## src/rtl/div_seq.sv

```systemverilog
// Sequential signed divider: 64-bit dividend / 32-bit divisor using restoring
// shift-subtract on magnitudes, one quotient bit per clock, then sign fix-up.
module div_seq #(
    parameter int N = 32
) (
    input  logic           clock,
    input  logic           reset,
    input  logic           start,
    input  logic           muordi,
    input  logic [N-1:0]   opera1,
    input  logic [2*N-1:0] opera2,
    output logic [2*N-1:0] result,
    output logic           valid,
    output logic           busy,
    output logic           div_by_zero,
    output logic           overflow
);

    localparam int CW = $clog2(N);

    typedef enum logic [2:0] {
        S_IDLE   = 3'd0,
        S_LOAD   = 3'd1,
        S_DIVIDE = 3'd2,
        S_SIGN   = 3'd3,
        S_DONE   = 3'd4
    } state_t;

    function automatic logic [N-1:0] neg_n(input logic [N-1:0] v);
        return ~v + {{(N-1){1'b0}}, 1'b1};
    endfunction

    function automatic logic [2*N-1:0] neg_2n(input logic [2*N-1:0] v);
        return ~v + {{(2*N-1){1'b0}}, 1'b1};
    endfunction

    state_t         state_r;
    logic [N-1:0]   divisor_r;
    logic [2*N-1:0] dividend_r;
    logic [N-1:0]   dvs_mag_r;
    logic [N-1:0]   rem_r;
    logic [N-1:0]   quo_r;
    logic [CW-1:0]  count_r;
    logic           qsign_r;
    logic           rsign_r;
    logic [2*N-1:0] result_r;
    logic           valid_r;
    logic           busy_r;
    logic           dbz_r;
    logic           ovf_r;

    logic [N-1:0]   dvs_abs_s;
    logic [2*N-1:0] dnd_abs_s;
    logic [N:0]     rem_shift_s;
    logic [N:0]     trial_s;
    logic           qbit_s;
    logic [N-1:0]   rem_next_s;
    logic [N-1:0]   quo_fix_s;
    logic [N-1:0]   rem_fix_s;
    logic           q_ovf_s;

    // Magnitudes, one restoring step, and the signed fix-up of the final magnitudes.
    always_comb begin
        dvs_abs_s   = divisor_r[N-1] ? neg_n(divisor_r) : divisor_r;
        dnd_abs_s   = dividend_r[2*N-1] ? neg_2n(dividend_r) : dividend_r;
        rem_shift_s = {rem_r, quo_r[N-1]};
        // rem < |divisor| always holds, so N+1 bits keep the trial sign exact.
        trial_s     = rem_shift_s - {1'b0, dvs_mag_r};
        qbit_s      = ~trial_s[N];
        if (qbit_s) begin
            rem_next_s = trial_s[N-1:0];
        end else begin
            rem_next_s = rem_shift_s[N-1:0];
        end
        quo_fix_s = qsign_r ? neg_n(quo_r) : quo_r;
        rem_fix_s = rsign_r ? neg_n(rem_r) : rem_r;
        if (qsign_r) begin
            q_ovf_s = (quo_r > {1'b1, {(N-1){1'b0}}});
        end else begin
            q_ovf_s = quo_r[N-1];
        end
    end

    // Control FSM with registered result and flags.
    always_ff @(posedge clock or posedge reset) begin
        if (reset) begin
            state_r    <= S_IDLE;
            divisor_r  <= {N{1'b0}};
            dividend_r <= {(2*N){1'b0}};
            dvs_mag_r  <= {N{1'b0}};
            rem_r      <= {N{1'b0}};
            quo_r      <= {N{1'b0}};
            count_r    <= {CW{1'b0}};
            qsign_r    <= 1'b0;
            rsign_r    <= 1'b0;
            result_r   <= {(2*N){1'b0}};
            valid_r    <= 1'b0;
            busy_r     <= 1'b0;
            dbz_r      <= 1'b0;
            ovf_r      <= 1'b0;
        end else begin
            case (state_r)
                S_IDLE, S_DONE: begin
                    if (start && muordi) begin
                        divisor_r  <= opera1;
                        dividend_r <= opera2;
                        valid_r    <= 1'b0;
                        dbz_r      <= 1'b0;
                        ovf_r      <= 1'b0;
                        busy_r     <= 1'b1;
                        state_r    <= S_LOAD;
                    end
                end
                S_LOAD: begin
                    qsign_r   <= dividend_r[2*N-1] ^ divisor_r[N-1];
                    rsign_r   <= dividend_r[2*N-1];
                    dvs_mag_r <= dvs_abs_s;
                    if (dvs_abs_s == {N{1'b0}}) begin
                        result_r <= {(2*N){1'b1}};
                        dbz_r    <= 1'b1;
                        valid_r  <= 1'b1;
                        busy_r   <= 1'b0;
                        state_r  <= S_DONE;
                    end else if (dnd_abs_s[2*N-1:N] >= dvs_abs_s) begin
                        result_r <= {(2*N){1'b1}};
                        ovf_r    <= 1'b1;
                        valid_r  <= 1'b1;
                        busy_r   <= 1'b0;
                        state_r  <= S_DONE;
                    end else begin
                        rem_r   <= dnd_abs_s[2*N-1:N];
                        quo_r   <= dnd_abs_s[N-1:0];
                        count_r <= {CW{1'b0}};
                        state_r <= S_DIVIDE;
                    end
                end
                S_DIVIDE: begin
                    rem_r   <= rem_next_s;
                    quo_r   <= {quo_r[N-2:0], qbit_s};
                    count_r <= count_r + {{(CW-1){1'b0}}, 1'b1};
                    if (count_r == CW'(N-1)) begin
                        state_r <= S_SIGN;
                    end
                end
                S_SIGN: begin
                    if (q_ovf_s) begin
                        ovf_r    <= 1'b1;
                        result_r <= {(2*N){1'b1}};
                    end else begin
                        result_r <= {rem_fix_s, quo_fix_s};
                    end
                    valid_r <= 1'b1;
                    busy_r  <= 1'b0;
                    state_r <= S_DONE;
                end
                default: begin
                    state_r <= S_IDLE;
                    busy_r  <= 1'b0;
                    valid_r <= 1'b0;
                end
            endcase
        end
    end

    assign result      = result_r;
    assign valid       = valid_r;
    assign busy        = busy_r;
    assign div_by_zero = dbz_r;
    assign overflow    = ovf_r;

endmodule

```

## config.mk

```make
export PLATFORM = asap7
export DESIGN_NAME = div_seq
export DESIGN_NICKNAME = d
export VERILOG_FILES = /design/src/rtl/div_seq.sv
export SDC_FILE = /design/constraint.sdc
export NUM_CORES = 1
export LEC_CHECK = 0
export ABC_AREA = 1
export BUFFER_PORTS_ARGS = -buffer_cell BUFx2_ASAP7_75t_R
export CAP_MARGIN = 40
export CORE_AREA = 1.2 1.2 19.3 37.5
export CORNER = TC
export CTS_BUF_LIST = BUFx4_ASAP7_75t_R BUFx8_ASAP7_75t_R
export CTS_CLUSTER_SIZE = 12
export DETAILED_ROUTE_END_ITERATION = 8
export DIE_AREA = 0 0 20.5 38.7
export GPL_TIMING_DRIVEN = 0
export PLACE_DENSITY = 0.8
export REMOVE_ABC_BUFFERS = 1
export SYNTH_ARGS = -nofsm -noshare
export SYNTH_HDL_FRONTEND = slang
export SYNTH_SLANG_ARGS = --single-unit
export TNS_END_PERCENT = 1
```

## constraint.sdc

```tcl
# times in ps, capacitances in fF
create_clock -name clock -period 1068 [get_ports clock]
set_input_delay 53.4 -clock clock [delete_from_list [all_inputs] [get_ports clock]]
set_output_delay 53.4 -clock clock [all_outputs]
set_load 2 [all_outputs]
```

* Yosys cells after proc, flatten, opt, wreduce, memory -nomap -nowiden
Cells that the tools add are included.
W data, S select, Z words.
** Storage, ports and cells
- Bits in registers :: 270
- Latch bits :: 0
- RAM bits :: 0
- Memory bits (read-only) :: 0
- Input bits :: 100
- Logic and storage cells :: 94
- Memories kept :: 0
** Operators by class
- Add/sub/neg operators :: 6
- Multiply operators :: 0
- Div/mod/pow operators :: 0
- Magnitude comparators :: 2
- Equality and inequality tests :: 13
- Shift-type cells :: 0
- Muxes and demuxes :: 37
- Bitwise gates (word level) :: 7
- Reductions and logical operators :: 15
** Operators by type and width (number)
- $mux W32 :: 8
- $mux W64 :: 4
- $pmux W32 S2 :: 2
- $pmux W64 S2 :: 1
- $add A32 B1 Y32 const B :: 3
- $not A32 Y32 :: 3
- $add A64 B1 Y64 const B :: 1
- $not A64 Y64 :: 1
- $sub A33 B32 Y33 :: 1
- $ge A32 B32 Y1 :: 1
- $gt A32 B32 Y1 const B :: 1
- $logic_not A32 Y1 :: 1
- $ne A2 B2 Y1 const B :: 7
- $mux W3 :: 4
- $pmux W3 S4 :: 1
- $mux W1 :: 10
- $mux W5 :: 2
- $pmux W5 S2 :: 1
- $reduce_and A3 Y1 :: 3
- $eq A3 B2 Y1 const B :: 2
- $pmux W1 S3 :: 2
- $reduce_and A2 Y1 :: 3
- $reduce_bool A2 Y1 :: 3
- $add A5 B1 Y5 const B :: 1
- 13 further kinds :: 14

* Longest topological paths before layout
Gate-level depths: netlist of run 1.
- Word-level depth :: 7
- Gate-level depth with buffers :: 22
- Gate-level depth less buffers :: 20

* Least setup slack after synthesis of run 1
No wires, ideal clock.
- Path kind :: register to register
- From :: register dividend_r[0]
- To :: register quo_r[2]
- Data arrival time :: 498.8 ps
- Required time :: 1039.4 ps
- Path slack :: 540.5 ps
- Stages on the path, launching flop included :: 19
- Buffers on the path :: 2
- Period minus slack after synthesis :: 527.5 ps
- Path through :: DFFASRHQNx1 NAND2x2 NOR2x2 NAND2x1 NOR2x2 NAND2x1 OAI21x1 NAND2x1 XNOR2x2 XOR2x2 NAND3x1 NOR3x1 NAND2x1 OAI21x1 OAI21x1 BUFx6f BUFx3 NAND2x1 OAI21x1
** Between the ends
- Longest elaborated chain between the ends :: 6
** RTL lines
- start: declaration :: RTL line 39 : logic [2*N-1:0] dividend_r;
- start signal: assignment :: RTL line 89 : dividend_r <= {(2*N){1'b0}};
- start signal: assignment :: RTL line 106 : dividend_r <= opera2;
- $not A64 Y64 * :: RTL line 34 : return ~v + {{(2*N-1){1'b0}}, 1'b1};
- $add A64 B1 Y64 * :: RTL line 34
- $mux W64 * :: RTL line 65 : dnd_abs_s = dividend_r[2*N-1] ? neg_2n(dividend_r) : dividend_r;
- $ge A32 B32 Y1 / $mux W32 (equally long branches) :: RTL line 124 : end else if (dnd_abs_s[2*N-1:N] >= dvs_abs_s) begin
- $ne A2 B2 Y1 (no line) / $mux W32 (equally long branches)
- $reduce_and A3 Y1 (no line) / $pmux W32 S2 (equally long branches)
- end signal: assignment :: RTL line 92 : quo_r <= {N{1'b0}};
- end signal: assignment :: RTL line 132 : quo_r <= dnd_abs_s[N-1:0];
- end signal: assignment :: RTL line 139 : quo_r <= {quo_r[N-2:0], qbit_s};
- end: declaration :: RTL line 42 : logic [N-1:0] quo_r;
Mark *: on every way between the ends. The rest lies on a longest branch, timed or not. The select of a mux whose other input is x is not followed.
A chain may end at the register's enable or synchronous reset.

* Worst setup path in the final report of run 1
- From :: register dividend_r[63]
- To :: register quo_r[2]
** Between the ends
- Longest elaborated chain between the ends :: 6
** RTL lines (RTL line)
- $not A64 Y64 :: 34
- $add A64 B1 Y64 :: 34
- $mux W64 * :: 65
- $ge A32 B32 Y1 :: 124
- $ne A2 B2 Y1 (no line)
- $reduce_and A3 Y1 (no line)
Marked as above.

==> results of run 1 <==
[worst max-delay path: stages (launching register included)]
cell	delay (ps)
DFFASRHQNx1	107
BUFx10	54
INVx2	91
OAI21x1	63
NAND3x1	63
NOR2x1	25
XOR2x2	39
XOR2x2	40
AOI21x1	12
NAND2x1	15
NOR2x1	18
INVx1	14
NOR2x1	28
OAI21x1	68
BUFx6f	42
BUFx10	30
BUFx10	30
BUFx6f	27
BUFx10	30
BUFx10	29
BUFx10	30
NAND2x1	13
OAI21x1	9
[Yosys cell counts (all sizes together)]
master	instances
NOR2	352
NAND2	292
INV	281
DFFASRHQN	270
AO21	247
OAI21	208
AND2	190
AOI21	154
BUF	128
XOR2	110
XNOR2	68
AND3	56
OR3	42
NAND3	33
OA21	28
AND4	23
AOI22	19
NOR3	19
OAI22	10
MAJ	8
AND5	4
OR4	3
AO221	2
AOI211	2
OR2	2
AO31	1
AO32	1
FA	1
OA211	1
TIEHI	1
[cell usage in the layout (no fill, tap or decap), drive strengths merged, types with 154 or more instances in the layout]
cell / netlist / layout
AO21: 247 / 247
BUF: 128 / 456
NAND2: 292 / 292
INV: 281 / 286
AND2: 190 / 190
NOR2: 352 / 352
AOI21: 154 / 154
TIEHI: 1 / 270
OAI21: 208 / 208
DFFASRHQN: 270 / 270
[repair_timing]
action,in CTS,in global routing
setup buffers,0,0
gates resized for setup,0,0
endpoints found under the hold margin,153,0
hold buffers,193,0
endpoints found under the setup margin,0,0
[worst max path at each step]
stage,endpoint,cells past startpoint
floorplan,rem_r[12],17
global placement,rem_r[27],7
detailed placement,quo_r[1],24
CTS,quo_r[5],24
global route,quo_r[2],24
finish,quo_r[2],22
[cell type report]
type,instances,share of cell area (%)
Multi-Input combinational cell,1876,52.3
Sequential cell,270,27.2
Timing Repair Buffer,410,9.95
Inverter,281,3.29
Tie cell,270,3.13
Tap cell,266,2.06
Clock buffer,46,1.98
Clock inverter,5,0.0968
[logic make-up after synthesis]
kind of cell	count (synthesis)
AND/OR/NAND/NOR	1016
AO/OA/AOI/OAI	673
buffers and inverters	409
flip-flops	270
XOR/XNOR	178
adder cells (fa/ha/maj)	9
other	1
[routing by layer]
metal	part of all wire (%)	vias to the layer above	global-route usage, %
M1	-	9095	-
M2	33	12502	21.0
M3	55	1001	23.9
M4	7.0	174	1.53
M5	4.1	0	3.00
M6	0	0	0
M7	0	-	0
[through the flow]
step	hold WS, ps	total power, mW	setup TNS (ps)
3_3_place_gp	55.6	2.79	-35257
3_5_place_dp	56.8	2.83	0
2_1_floorplan	54.0	2.54	-5368
4_1_cts	2.60	3.08	0
5_1_grt	4.10	3.20	0
6_report	8.95	3.08	0
[flip-flops by register name, summed over array words and instances, names as in the netlist]
register and count:
overflow 1, count_r 5, quo_r 32, dvs_mag_r 32, valid 1, result 64, rsign_r 1, divisor_r 32
rem_r 32, busy 1, qsign_r 1, state_r 3, dividend_r 64, div_by_zero 1
[power breakdown]
part	leakage (nW)	switching [mW]	internal (mW)
clock network	10.4	0.104	0.134
logic	214	1.16	0.975
registers	47.6	0.222	0.487
total	272	1.48	1.60
==> metrics.txt, run 1 <==
status=complete, no violations; Ports=about 170; DR WL M4=467 µm; port bufs=approximately 170; compound-gate portion of the synthesized area=between 20% and 30%; Reg clk slew, reported paths=17 ps; post-synthesis adder-cell area fraction=less than 1%; Worst Tran Pin Value=between 200 and 250 ps; Max Cap Viol=0; Pwr Density=8170 nW/µm²; Synth Register Bits=270; DP Wirelength=5.56 mm; post-synthesis sequential area ratio=a little under a third; Initial DRC Count=between 300 and 400; post-synthesis simple-gate area fraction=approximately 30%; Leak=between 200 and 300 nW; gr ovfl total=0; routability congestion estimate=between 0.6 and 0.7; RSZ-0062 raised after global routing=no; part of the cycle the worst path needs=about nine tenths; Worst Setup Start Kind=flip-flop; FF-to-FF Start=dividend_r[63]; non-filler cells, final=~3,400; largest family of logic cells by synthesized area=simple AND/OR/NAND/NOR gates; CP Data Required Time=1135 ps; mapped cell area=~320 µm²; Post-DP Area=~350 µm²; Avg WL per Cell=1.96 µm; post-synth top area share=roughly a third; nets=3,239; FF-to-FF setup slack=approximately 120 ps; worst-path fanout max=36; cells after synthesis=around 2,600; FMAX=~1100 MHz; Fin Clk Skew=around 8 ps; Reg area=approximately 100 µm²; Hold Violations, Final=0; DRT Pass-1 Iters=4; XOR/XNOR share of the synthesized area=about 8.9%; DR WL M3=3.71 mm; starting density of the core=between 40% and 50%; Multi-input gate area=just under 200 µm²; Sink Count=270; DR vias=between 20,000 and 25,000; Die Wd=between 20 and 25 µm; Core ar.=about 650 µm²; R2R cell count=22; Area Growth Syn to Fin=16.8%; Yosys top cell by area=DFFASRHQNx1; # DRC=0; Clock Path Buffers=3; normalized max-slew margin=roughly 23%; Final setup viols=0; maximum VDD drop=approximately 2.3 mV; total CTS buffers=29; YS warnings=1; Synth Area per Inst=between 0.1 and 0.15 µm²; die area=just under 800 µm²; drt total wl=6.70 mm; final worst slack=approximately 120 ps; overall fraction of global-route tracks in use=10.3%; pre-CTS setup slack=between 100 and 150 ps; CTS tree=built; crit path from=dividend_r[63]; M2 WL=2.24 mm; diodes inserted=0; synth unique cells=43; Final Slew Violations=0; DR vias/cell=~6.7; H-tree depth=1; CP arrival=between 1000 and 1500 ps; top cells by area, synth=DFFASRHQNx1 32%, NOR2x1 9.4%, NAND2x1 7.7%, OAI21x1 7.5%, AO21x1 6.7%; Setup crit end kind=flip-flop; Setup CP Type=flip-flop to flip-flop; finished layout cell area=around 380 µm²; reg-to-reg endpoint=quo_r[2]; final core utilization=about three fifths; share of cells above drive strength 1=28.3%; first-pass GRT wire length=10.8 mm; clk root buf=BUFx8; Routed Antenna Nets=0; vias in the first global route=between 20,000 and 25,000; Rows=~130; FILL cells=roughly 3,400; die height=just under 40 µm; HP Class=primary input to asynchronous set/reset pin; # placed instances=3,180; largest net degree at the start of global routing=60; post-layout min period=about 950 ps; Clk Latency, worst-skew pair=approximately 90 ps
No activity file was read; power rests on OpenSTA's default activity.
==> run 2: changes to the inputs <==
CELL_PAD_IN_SITES_DETAIL_PLACEMENT = 2   (was default)
CELL_PAD_IN_SITES_GLOBAL_PLACEMENT = 2   (was default)
CORE_AREA = 1.2 1.2 20.9 40.7   (was 1.2 1.2 19.3 37.5)
DIE_AREA = 0 0 22.1 41.9   (was 0 0 20.5 38.7)
MAX_ROUTING_LAYER = M5   (was default)
PLACE_DENSITY = 0.95   (was 0.8)
==> metrics.txt, run 2 (synthesis results as in run 1) <==
status=complete, no violations; clk root buf=BUFx8; Die Wd=22.1 µm (+7.8%); vias in the first global route=25,084 (+13%); slowest stage delay, CP=96 ps (-11 ps); final total power=3.24 mW (+5.3%); CP arrival=997 ps (-20 ps); HP Class=primary input to flip-flop; worst-path fanout max=36 (unchanged); Reg clk slew, reported paths=16 ps (about the same); Final setup viols=0 (unchanged); Rows=145 (+9.0%); Area Growth Syn to Fin=17.2%; maximum VDD drop=2.23 mV (-2.1%); share of cells above drive strength 1=28.5% (+0.23 points); Hold Violations, Final=0 (unchanged); Critical-path top delay cell=INVx2; diodes inserted=0 (unchanged); part of the cycle the worst path needs=86.7% (-2.2 points); Ports=168 (unchanged); starting density of the core=41.9% (-7.9 points); Worst path top cell family by delay=buffers and inverters; FILL cells=5,073 (+51%); die height=41.9 µm (+8.3%); post-cts sizing count=0 (unchanged); Fin Clk Skew=9.98 ps (+1.98 ps); overall fraction of global-route tracks in use=17.5% (+7.3 points); CP Data Required Time=1139 ps (+4 ps); Core ar.=770 µm² (+19%); Clock Path Buffers=3 (unchanged); largest net degree at the start of global routing=56 (-6.7%); Initial DRC Count=400 (+27%); commonest non-fill, non-tap cells in the layout=362 x BUFx2, 345 x NOR2x1, 283 x NAND2x1, 275 x INVx1; H-tree depth=1 (unchanged); routability congestion estimate=0.677 (+11%); Max Cap Viol=0 (unchanged); Final Slew Violations=0 (unchanged); DRT Pass-1 Iters=5 (+1); CTS tree=built; commonest non-fill, non-tap cell in the layout=BUFx2; nets=3,247 (+0.25%); Pwr Density=8580 nW/µm² (+5.0%); WP buf/inv=10 (unchanged); CP most frequent cell=BUFx6f; DP Wirelength=7.14 mm (+28%); first-pass GRT wire length=15.6 mm (+45%); # DRC=0 (unchanged); Sink Count=270 (unchanged); Worst Tran Pin Value=270 ps (+24.1 ps); total CTS buffers=31 (+6.9%); Hold WS=8.31 ps (-0.641 ps); normalized max-slew margin=15.5% (-7.5 points); post-layout min period=926 ps (-23.4 ps); Routed Antenna Nets=0 (unchanged); port bufs=167 (unchanged); Leak=272 nW (+0.17%); Worst Setup Start Kind=flip-flop; worst path cell trace=BUFx6f -> INVx2 -> OAI21x1 -> NAND2x2 -> NOR2x2 -> NAND2x1 -> NOR2x1 -> XNOR2x1 -> XOR2x2 -> NOR2x1 -> NAND2x1 -> NOR2x1 -> INVx1 -> NOR2x1 -> OAI21x1 -> BUFx6f -> BUFx6f -> BUFx6f -> BUFx10 -> BUFx6f -> BUFx10 -> BUFx10 -> NAND2x1 -> OAI21x1; DR vias/cell=7.28 (+9.4%); DR vias=25,158 (+10%); Setup crit end kind=flip-flop; drt total wl=10.5 mm (+57%); Avg WL per Cell=3.04 µm (+55%); gr ovfl total=0 (unchanged); die area=926 µm² (+17%); final core utilization=49.1% (-9.1 points); Setup CP Type=flip-flop to flip-flop; Clk Latency, worst-skew pair=94 ps (+4 ps); RSZ-0062 raised after global routing=no; FMAX=1080 MHz (+2.5%)
==> run 2: per-layer routing <==
metal / track usage [%] / routed length, µm / up-vias / part of all wire (%)
M3: 32.5 / 6010 / 1263 / 57
M2: 25.8 / 3420 / 14564 / 32
M1: - / - / 9114 / -
M7: - / 0 / - / 0
M5: 4.23 / 503 / 0 / 4.8
M6: - / 0 / 0 / 0
M4: 1.77 / 585 / 217 / 5.6
==> run 2: cell type report <==
type | count | area, µm² | share of cell area [%]
Multi-Input combinational cell | 1876 | 197 | 52.2
Timing Repair Buffer | 416 | 37.9 | 10.0
Clock inverter | 15 | 1.02 | 0.270
Tap cell | 290 | 8.46 | 2.24
Clock buffer | 40 | 6.78 | 1.79
Tie cell | 270 | 11.8 | 3.13
Inverter | 281 | 12.4 | 3.28
Sequential cell | 270 | 102 | 27.1
==> run 2: final timing paths <==
kind                                start              to  slack (ps)  cells after the start
max in group asynchronous           reset  dividend_r[25]         883                      6
setup / recovery           dividend_r[63]        quo_r[5]         142                     24
hold / removal                      start        overflow           8                      4
min in group asynchronous           reset      result[52]           9                      4
setup reg to reg           dividend_r[63]        quo_r[5]         142                     24
hold reg to reg                result[15]      result[15]          57                      1
==> run 2: worst register-to-register path, stage delays in order, from the launching register on <==
cell and delay, ps:
DFFASRHQNx1 83, BUFx6f 36, INVx2 98, OAI21x1 89, NAND2x2 40, NOR2x2 26
NAND2x1 32, NOR2x1 27, XNOR2x1 35, XOR2x2 41, NOR2x1 11, NAND2x1 15
NOR2x1 20, INVx1 15, NOR2x1 29, OAI21x1 55, BUFx6f 38, BUFx6f 26
BUFx6f 28, BUFx10 34, BUFx6f 31, BUFx10 36, BUFx10 34, NAND2x1 16
OAI21x1 11
==> run 2: what timing repair did <==
action | CTS | global route
setup buffers | 0 | 0
endpoints found under the setup margin | 0 | 0
hold buffers | 195 | 0
endpoints found under the hold margin | 126 | 0
==> run 2: power breakdown <==
group	internal [mW]	switching, mW
clock	0.126	0.120
sequential	0.487	0.241
combinational	0.981	1.29
==> run 2: metrics by stage <==
step	TNS (ps)	worst slack (ps)	std cells	instance area [µm²]
floorplan	-5368	-151	2697	324
global placement	-40760	-554	3154	344
detailed placement	0	175	3208	356
CTS	0	174	3458	378
global route	0	118	3458	378
finish	0	142	3458	378
==> run 3: changes to the inputs <==
PLACE_DENSITY = default   (was 0.95)
PLACE_DENSITY_LB_ADDON = 0.1   (was default)
==> metrics.txt, run 3 (synthesis results as in run 1) <==
DR vias=23,721 (-5.7%); Flop pwr share=22.5% (about the same); post-layout min period=915 ps (-11.5 ps); largest net degree at the start of global routing=54 (-3.6%); Clock Path Buffers=3 (unchanged); Area Growth Syn to Fin=17.6%; commonest non-fill, non-tap cell in the layout=BUFx2; Setup crit end kind=flip-flop; CTS tree=built; Rows=145 (unchanged); final total power=3.22 mW (-0.55%); CP arrival=982 ps (-15 ps); Leak=275 nW (+1.0%); port bufs=167 (unchanged); Pwr Density=8500 nW/µm² (-0.91%); Ports=168 (unchanged); Core ar.=770 µm² (unchanged); FMAX=1090 MHz (+1.3%); HP Class=primary input to flip-flop; Clk pwr share=8.2% (+0.6 points); Initial DRC Count=291 (-27%); Routed Antenna Nets=0 (unchanged); DP Wirelength=7.95 mm (+11%); total CTS buffers=34 (+9.7%); Hold WS=8.22 ps (-0.0921 ps); Final Slew Violations=0 (unchanged); maximum VDD drop=2.50 mV (+12%); normalized max-slew margin=21.1% (+5.5 points); status=complete, no violations; part of the cycle the worst path needs=85.7% (-1.1 points); Sw Share=49.6% (-1.2 points); overall fraction of global-route tracks in use=16.5% (-1.1 points); Avg WL per Cell=2.82 µm (-7.2%); vias in the first global route=24,255 (-3.3%); # DRC=0 (unchanged); Reg clk slew, reported paths=16 ps (about the same); final core utilization=49.3% (+0.18 points); worst-path fanout max=36 (unchanged); routability congestion estimate=0.643 (-5.0%); Worst Setup Start Kind=flip-flop; NetSw=1.60 mW (-3.0%); Clk Latency, worst-skew pair=87 ps (-7 ps); die height=41.9 µm (unchanged); pre-CTS setup slack=165 ps (-9.46 ps); die area=926 µm² (unchanged); gr ovfl total=0 (unchanged); Setup CP Type=flip-flop to flip-flop; final worst slack=153 ps (+11.5 ps); H-tree depth=2 (+1); Sink Count=270 (unchanged); starting density of the core=41.9% (unchanged); Fin Clk Skew=6.23 ps (-3.75 ps); clk root buf=BUFx8; share of cells above drive strength 1=28.5% (about the same); FILL cells=5,322 (+4.9%); Worst Tran Pin Value=253 ps (-17.7 ps); Logic pwr share=69.3% (-0.7 points); first-pass GRT wire length=14.4 mm (-7.9%); Die Wd=22.1 µm (unchanged); RSZ-0062 raised after global routing=no; finished layout cell area=379 µm² (+0.36%); Final setup viols=0 (unchanged); CP Data Required Time=1135 ps (-3 ps); nets=3,248 (+0.031%); Post-DP Area=356 µm² (+0.17%); DRT Pass-1 Iters=4 (-1); DR vias/cell=6.86 (-5.7%); drt total wl=9.76 mm (-7.2%); diodes inserted=0 (unchanged); Int Pwr=1.63 mW (+2.0%); Max Cap Viol=0 (unchanged); commonest non-fill, non-tap cells in the layout=358 x BUFx2, 345 x NOR2x1, 283 x NAND2x1, 275 x INVx1; Hold Violations, Final=0 (unchanged)
## run 3: cell count changes in the layout (fill, tap and decap cells not counted), moves of 2 or more
cell    before  now
BUFx10      28   32
BUFx4        3    6
INVx2       12   10
BUFx6f      17   14
BUFx2      362  358
BUFx8       37   44
INVx3        6    1
## run 3: critical path: stages, from the launching register on
cell         delay, ps
DFFASRHQNx1         89
BUFx6f              39
BUFx10              30
BUFx10              31
BUFx6f              28
INVx2               86
OAI21x1             62
NAND2x2             41
NOR2x2              23
NAND2x1             21
NOR2x1              21
XNOR2x1             37
XOR2x2              43
NOR2x1              11
NAND2x1             14
NOR2x1              16
INVx1               13
NOR2x1              28
OAI21x1             59
BUFx6f              38
BUFx6f              26
BUFx10              30
BUFx10              31
OAI21x1             16
NAND2x1             15
## run 3: per-stage QoR
step	TNS (ps)	cells
2_1_floorplan	-5368	2697
3_3_place_gp	-46257	3154
3_5_place_dp	0	3210
4_1_cts	0	3456
5_1_grt	0	3459
6_report	0	3459
## run 3: routing by layer
metal / up-vias / global-route usage [%] / wire length [µm]
M1: 9115 / - / -
M2: 13682 / 21.1 / 2910
M3: 747 / 33.4 / 6060
M4: 177 / 1.48 / 339
M5: 0 / 3.87 / 450
M6: 0 / - / 0
M7: - / - / 0
## run 3: power groups by stage
| stage | Sequential (mW) | Clock (mW) | Combinational, mW |
|---|---|---|---|
| final | 0.727 | 0.265 | 2.23 |
| after CTS | 0.729 | 0.269 | 2.24 |
| after global placement | 0.749 | 0 | 2.17 |
| after floorplan | 0.693 | 0 | 1.84 |
| after detailed placement | 0.735 | 0 | 2.22 |
| after global routing | 0.740 | 0.280 | 2.33 |
## run 3: area by class of cell
type / instances / area (µm²) / area share (%)
multi-input combinational: 1876 / 197 / 52.0
sequential: 270 / 102 / 27.0
timing repair buffer: 414 / 38.3 / 10.1
inverter: 281 / 12.4 / 3.27
tie: 270 / 11.8 / 3.11
tap: 290 / 8.46 / 2.23
clock buffer: 50 / 8.31 / 2.19
clock inverter: 8 / 0.539 / 0.142
## run 3: timing repair
action,4_1_cts,5_1_grt
hold buffers,188,3
gates resized for setup,0,0
hold endpoints to repair,143,3
setup buffers,0,0
## run 3: path summary, 6_finish.rpt
kind,startpoint,to,slack (ps),cells past startpoint
max,dividend_r[63],rem_r[16],153,24
min,opera2[9],dividend_r[9],8,3
max reg2reg,dividend_r[63],rem_r[16],153,24
min reg2reg,quo_r[3],quo_r[3],56,1
max in group asynchronous,reset,divisor_r[11],868,5
min in group asynchronous,reset,result[26],12,3
